`src/rtl/output_drain_control.sv`:
```
// output_drain_control: de-skews per-lane array results into a local buffer and writes them word-by-word to L2.
// Optional OUTPUT_RELU_EN: negative results are written as zero.
module output_drain_control #(
    parameter int LANE_COUNT = 4,
    parameter int DATA_DEPTH = 8,
    parameter int OUT_DATAWIDTH = 32,
    parameter logic [31:0] L2_OUTPUT_ADDR = 32'h7000_0000
) (
    input  logic                                     clk,
    input  logic                                     rst,
    input  logic                                     begin_drain,
    input  logic [LANE_COUNT-1:0]                    array_out_valid,
    input  logic [LANE_COUNT-1:0][OUT_DATAWIDTH-1:0] array_out,
    output logic [31:0]                              output_address,
    output logic [31:0]                              output_data,
    output logic                                     output_enable,
    output logic [3:0]                               output_write_en,
    output logic                                     drain_busy,
    output logic                                     outputs_stored,
    output logic                                     drain_overflow
);
    localparam int WORDS = LANE_COUNT * DATA_DEPTH;
    localparam int CW = $clog2(DATA_DEPTH) + 1;
    localparam int WW = $clog2(WORDS) + 1;
    localparam int KW = $clog2(DATA_DEPTH);
    localparam int IW = $clog2(LANE_COUNT);

    typedef enum logic [1:0] {IDLE, COLLECT, WRITEBACK, DONE} state_t;
    state_t state, next_state;

    logic [CW-1:0] cnt [LANE_COUNT];
    logic [WW-1:0] wc;
    logic [OUT_DATAWIDTH-1:0] mem [DATA_DEPTH][LANE_COUNT];
    logic all_full, last_word;
    logic [KW-1:0] k_idx;
    logic [IW-1:0] i_idx;
    logic [OUT_DATAWIDTH-1:0] rd;
    logic [31:0] wdata;

    always_comb begin
        all_full = 1'b1;
        for (int i = 0; i < LANE_COUNT; i++) all_full &= cnt[i] == CW'(DATA_DEPTH);
    end

    assign last_word = wc == WW'(WORDS - 1);
    assign k_idx = KW'(wc / LANE_COUNT);
    assign i_idx = IW'(wc % LANE_COUNT);
    assign rd = mem[k_idx][i_idx];
`ifdef OUTPUT_RELU_EN
    assign wdata = rd[OUT_DATAWIDTH-1] ? 32'h0 : 32'($signed(rd));
`else
    assign wdata = 32'($signed(rd));
`endif
    assign drain_busy = state == COLLECT || state == WRITEBACK;

    always_ff @(posedge clk)
        if (rst) state <= IDLE;
        else state <= next_state;

    always_comb begin
        next_state = state;
        unique case (state)
            IDLE:      next_state = begin_drain ? COLLECT : IDLE;
            COLLECT:   next_state = all_full ? WRITEBACK : COLLECT;
            WRITEBACK: next_state = last_word ? DONE : WRITEBACK;
            default:   next_state = IDLE;
        endcase
    end

    // Buffer holds data only; it is never reset.
    always_ff @(posedge clk)
        if (!rst && state == COLLECT)
            for (int i = 0; i < LANE_COUNT; i++)
                if (array_out_valid[i] && cnt[i] < CW'(DATA_DEPTH)) mem[cnt[i][KW-1:0]][i] <= array_out[i];

    always_ff @(posedge clk) begin
        if (rst) begin
            output_address <= '0;
            output_data <= '0;
            output_enable <= 1'b0;
            output_write_en <= '0;
            outputs_stored <= 1'b0;
            drain_overflow <= 1'b0;
            wc <= '0;
            for (int i = 0; i < LANE_COUNT; i++) cnt[i] <= '0;
        end else begin
            output_enable <= state == WRITEBACK;
            output_write_en <= state == WRITEBACK ? 4'hF : 4'h0;
            outputs_stored <= state == DONE;
            if (state == WRITEBACK) begin
                output_address <= L2_OUTPUT_ADDR + (32'(wc) << 2);
                output_data <= wdata;
                wc <= wc + 1'b1;
            end
            if (state == IDLE && begin_drain) begin
                drain_overflow <= 1'b0;
                wc <= '0;
                for (int i = 0; i < LANE_COUNT; i++) cnt[i] <= '0;
            end
            if (state == COLLECT)
                for (int i = 0; i < LANE_COUNT; i++)
                    if (array_out_valid[i]) begin
                        if (cnt[i] < CW'(DATA_DEPTH)) cnt[i] <= cnt[i] + 1'b1;
                        else drain_overflow <= 1'b1;
                    end
        end
    end
endmodule

```
`config.mk`:
```
export PLATFORM = asap7
export DESIGN_NAME = output_drain_control
export DESIGN_NICKNAME = d
export VERILOG_FILES = /design/src/rtl/output_drain_control.sv
export SDC_FILE = /design/constraint.sdc
export NUM_CORES = 1
export LEC_CHECK = 0
export ABC_AREA = 1
export BUFFER_PORTS_ARGS = -buffer_cell BUFx3_ASAP7_75t_R
export CELL_PAD_IN_SITES_DETAIL_PLACEMENT = 2
export CELL_PAD_IN_SITES_GLOBAL_PLACEMENT = 2
export CORE_ASPECT_RATIO = 0.9
export CORE_MARGIN = 1.5
export CORE_UTILIZATION = 25
export CORNER = BC
export CTS_CLUSTER_DIAMETER = 8
export DETAILED_ROUTE_END_ITERATION = 10
export PLACE_DENSITY = 0.58
export SLEW_MARGIN = 20
export SYNTH_ARGS = -nofsm -noshare
export SYNTH_HDL_FRONTEND = slang
export SYNTH_SLANG_ARGS = --single-unit
```
`constraint.sdc`:
```
# times in ps, capacitances in fF
create_clock -name clk -period 210 [get_ports clk]
set_input_delay 21 -clock clk [delete_from_list [all_inputs] [get_ports clk]]
set_output_delay 21 -clock clk [all_outputs]
set_load 2 [all_outputs]
```
### Word level (Yosys, flattened, before mapping)

Memory sizes are Yosys's and may differ from the RTL's. A register that Yosys moved wholly into a read port is not among the register bits.
Cells that the tools add are included.
Widths: inputs -> output; s select.

* output and inout port bits: 72
* memories: 2
* bits in registers: 79
* input bits: 135
* logic and storage cells: 117
* RAM bits: 1040

Memories
* mem: depth 8, width 128, read ports 1, clocked after memory_dff 1, write ports 4, RTL line 33 `logic [OUT_DATAWIDTH-1:0] mem [DATA_DEPTH][LANE_COUNT];`
* cnt: depth 4, width 4, read ports 4, clocked after memory_dff 0, write ports 4, RTL line 31 `logic [CW-1:0] cnt [LANE_COUNT];`

* mux-type cells: 66
* $lt $le $gt $ge: 5
* reduce and logical (&&, ||, !) cells: 10
* equal/unequal tests: 8
* bitwise operators: 12
* $add $sub $neg: 6

Operators by type and width (count)
* $bmux 32 s2: 1
* $mux 32: 2
* $mux 1: 50
* $mux 4: 9
* $add 31x8->32 const A: 1
* $add 4x1->4 const B: 4
* $eq 4x4->1 const B: 4
* $lt 4x4->1 const B: 4
* $or 1x1->1: 8
* $add 6x1->6 const B: 1
* $eq 6x5->1 const B: 1
* $logic_and 1x1->1: 6
* $mux 3: 2
* $pmux 2 s3: 1
* $eq 2x2->1 const B: 2
* $and 1x1->1: 3
* $ge 3x3->1 const B: 1
* $not 2->3: 1
* $eq 2x1->1 const B: 1
* $logic_not 2->1: 1
* $mux 2: 1
* $reduce_or 2->1: 1
* $logic_not 1->1: 1
* $logic_or 1x1->1: 1

### Longest topological paths before layout

* word-level depth: 13
* gate-level depth with buffers: 11
* mapped depth without buffers: 8

### Least setup slack after synthesis

Ideal clock, no wire load.

* kind: reg2reg
* start point: reg state[0]
* end point: mem mem[2][71] in the netlist's numbering
* path slack: -20.7 ps
* arrival: 215.6 ps
* cell stages (with the launch flop): 10
* clock period less this slack: 230.7 ps
* cells stage by stage: DFFHQNx1 INVx2 AND3x1 BUFx6f NAND3x2 NOR2x1 NAND2x2 BUFx3 NAND2x1 OA21x2

RTL lines
* from (decl): RTL line 29 `state_t state, next_state;`
* from (signal assigned): RTL line 58 `else state <= next_state;`
* to (decl): RTL line 33

==> results.md <==
- The worst path uses 118% of the clock period.
- The detailed router put a total of 11.6 mm of wire on M2.
- The post-route core utilization is 32.8%.
- The critical path class is flip-flop to flip-flop.
- The delay of the slowest cell on the worst path is 54 ps.
- The maximum number of pins on one net before global-route repair is 46.
- The fill cell instance count of the final layout is 16482.
- For this run, the detailed router's first-pass iteration total came to 4.
- 207 I/O pins were placed.
- The number of clock sinks is 1093.
- The post-synthesis instance area is 763 um2.
- The global-route wire length before repair is 35.8 mm.
- The average cell area after synthesis is 0.126 um2.
- TritonCTS built the clock tree.
- Synthesis instantiated 31 different standard cells from the library.
- Overall power consumption after layout is estimated at 25.1 mW.
- The maximum fanout count along the critical path is 11.
- The cell with the largest stage delay on the worst path is DFFHQNx3.
- The endpoint identified for the worst register-to-register timing path is output_data[13].
- The number of endpoints failing setup at the final stage is 1042.
- The clock latency at the later pin of the worst-skew pair is 89 ps.
- The minimum setup slack in the final design is -37.8 ps.
- The width of the chip is 61.2 um.
- The total count of hold-check failures in the final report is 0.
- The transition time of the tightest slew-check pin is 121 ps.
- The post-synthesis xor/xnor area fraction is 0%.
- The total clock buffers created by CTS is 107.
- The H-tree generated during clock tree synthesis spans 3 levels.
- For the worst setup path, the data arrival time is 320 ps.
- After Yosys synthesis, and, or, nand and nor cells account for 17.8% of the synthesized area.
- The flow ran to the end, but the final reports show violations.
- The checks that failed: setup timing.
- Measured in cells, the most critical reg-to-reg path has a length of 10.
- After detailed routing, the total wire length is 26.0 mm.
- The site row count is 193.
- Clock-pin slew was measured on the worst setup and hold paths at 12 ps.
- The placer's final routability congestion estimate is 0.561.
- The detailed router's first-iteration violation count is 696.
- For this run, the number of Yosys warnings is 1.
- The max-cap check violation count is 0.
- Setup repair after global routing could not meet its margin everywhere.
- The number of global-route vias before repair came to 55283.
- The die is 55.4 um tall.
- The tree is rooted in a BUFx16f.
- Based on the critical path, the design can be clocked at up to 4030 MHz.
- The capture endpoint of the worst hold path is mem[0][30].
- The clock passes through at most 3 buffers.
- Counting instances, the worst hold path has a depth of 7.
- The post-DP HPWL is 16.8 mm.
- The required time at the endpoint of the critical path is 282 ps.
- The startpoint type of the worst setup path is a flip-flop.
- Clock skew on the completed layout was measured at 12.5 ps.
- Measured against its own limit, the worst slew margin works out to 62.1%.
- The type of the most critical hold path is input port to flip-flop.
- The overall overflow remaining after global route is 0.
- The post-route netlist has 37.7% of its cells at a drive strength greater than 1.
- STA classifies the critical path endpoint as a flip-flop.
- The overall global routing resource usage is 8.61%.
- The antenna diode count is 0.
- Power spread over the standard cell area amounts to 25200 nW/um2.
- The signal on the critical path passes through BUFx6f > BUFx12f > BUFx3 > BUFx16f > AO21x1 > AOI21x1 > OAI21x1 > NOR2x1 > OAI21x1 > AOI21x1.
- The effective utilization at floorplan is 25.2%.
- Wire segments on M3 add up to 12.7 mm in the final route.
- The worst-case IR drop observed on VDD is 11.9 mV.
- The final routed wire length divided by cell count is 3.20 um.
- Synthesis produced 6031 cells.
- The minimum clock period after layout is 248 ps.
- The number of vias in the routed layout is 59551.
- The post-synthesis sequential area ratio is 41.8%.
- Across all register-to-register paths, the minimum setup slack is -38 ps.
- The count of pins over their slew limit came to 0.
- After Yosys synthesis, full adders, half adders and majority gates account for 0% of the synthesized area.
- The hold path startpoint is array_out[126].
- The number of synthesized register bits is 1093.
- The routed design uses 1.12 mm of M4 wire.
- The kind of cell with the highest combined delay along the critical path is buffers and inverters.
- The count of buffers inserted at the top-level ports is 183.
- The number of nets in the layout is 7569.
- The residual antenna-violating net count after detailed routing is 0.
- The count of unresolved DRC violations after routing is 0.
- The area growth from synthesis to final layout is 30.3%.
- The buffer and inverter count on the worst path is 4.
- The detailed-route vias per instance is 7.34.
- By area, the combinational part of the netlist is dominated by compound AO/OA/AOI/OAI gates.
- The full die area is 3390 um2.
- In this run the static leakage power is 772 nW.
- The core area is 3030 um2.
- The synthesized netlist devotes 32.8% of its cell area to compound gates.
-- final cells by class --
cell class / instances / area, um2 / share of cell area, %
timing repair buffer: 1738 / 175 / 17.6
clock buffer: 147 / 56.0 / 5.64
inverter: 495 / 22.2 / 2.23
clock inverter: 56 / 9.67 / 0.973
tie: 23 / 1.01 / 0.101
tap: 581 / 16.9 / 1.70
multi-input combinational: 3976 / 394 / 39.7
sequential: 1093 / 319 / 32.1
-- what timing repair did --
action,4_1_cts,5_1_grt
setup buffers,47,114
gates cloned,56,50
endpoints found under the setup margin,1065,1065
resized for setup,207,298
endpoints found under the hold margin,1065,0
pin swaps,32,95
hold buffers,836,0
-- Yosys cell counts --
cell type,number,share of area (%)
AND3x1,16,0.18
NAND2x2,22,0.42
NOR2x2,4,0.076
NAND3x2,5,0.19
AND2x2,15,0.17
BUFx4,3,0.040
BUFx5,3,0.046
BUFx2,382,3.7
INVx2,7,0.054
BUFx6f,7,0.13
NAND2x1,704,8.1
OA21x2,697,9.3
BUFx3,76,0.87
AOI21x1,364,5.6
TIELOx1,1,0.0057
AND4x1,3,0.040
NOR3x1,1,0.021
AO22x1,1,0.017
OR4x1,33,0.44
INVx1,486,2.8
OR5x1,1,0.015
NOR2x1,704,8.1
DFFHQNx1,1093,42
OAI21x1,488,7.5
NAND3x1,2,0.042
INVx3,1,0.0096
OA211x2,2,0.031
AO221x1,1,0.019
AOI211x1,1,0.023
INVx4,1,0.011
AO21x1,907,10
-- flip-flops by register name, indices dropped and copies added (netlist names), named ones only --
| name | flops |
|---|---|
| state | 2 |
| output_address | 7 |
| cnt | 16 |
| mem | 1024 |
| output_data | 32 |
| output_write_en | 1 |
| wc | 6 |
| outputs_stored | 1 |
| drain_overflow | 1 |
-- where the power goes --
part           total [mW]  switching (mW)  leakage [nW]  internal [mW]
clock                12.3            3.98          63.1           8.28
combinational        3.21            1.53           558           1.68
sequential           9.60           0.461           152           9.13
total                25.1            5.97           772           19.1
-- how the worst max path moves through the flow --
stage	start	end	cells past startpoint
4_1_cts	state[0]	drain_busy	6
5_1_grt	state[0]	mem[1][102]	12
6_report	flip-flop	output_data[13]	10
3_5_place_dp	state[0]	mem[0][30]	9
3_3_place_gp	state[0]	mem[0][30]	9
2_1_floorplan	state[0]	mem[3][10]	10
-- cells by family (layout without fill, tap and decap cells) --
kind of cell,after synthesis,in the layout
compound gates,2461,2461
simple gates,1510,1515
flops,1093,1093
buf+inv,966,2436
other cells,1,23
-- through the flow --
step                      hold slack (ps)  cells  setup slack, ps  cell area [um2]  setup TNS (ps)
after floorplan                      24.0   6053            -17.4              774           -4446
after global placement               36.3   6810            -24.5              817           -9956
after detailed placement             37.3   6810            -24.5              817          -11266
after CTS                          0.0761   7952            -50.7              963          -18129
after global routing                 9.87   8109            -41.1              994          -25899
final                                17.9   8109            -37.8              994          -20677
-- metal layers --
metal	GRT usage [%]	part of all wire [%]
M4	1.29	4.3
M2	21.2	45
M6	0	0
M5	1.24	2.1
M3	17.9	49
M7	0	0
-- cells in the final DEF (no fill, tap or decap), types with 6 or more instances in the layout --
master,n
OR4x1,33
INVx2,6
TIELOx1,23
CKINVDCx6p67,6
BUFx12f,94
AND2x2,15
BUFx4f,47
BUFx12,11
BUFx3,475
INVx6,15
DFFHQNx1,1087
INVx3,15
BUFx24,120
NAND2x2,96
BUFx2,853
NOR2x2,59
NOR2x1,649
AOI21x1,364
BUFx4,11
AO21x1,907
INVx1,480
INVx8,7
OAI21x1,488
CKINVDCx5p33,6
NAND2x1,635
BUFx6f,267
INVx5,8
OA21x2,697
AND3x1,14
-- tightest hold or removal path: stages --
cell	delay (ps)
BUFx2	11
BUFx2	12
BUFx2	12
BUFx3	11
BUFx2	12
BUFx2	16
OA21x2	17
No activity file was read; power rests on OpenSTA's default activity.
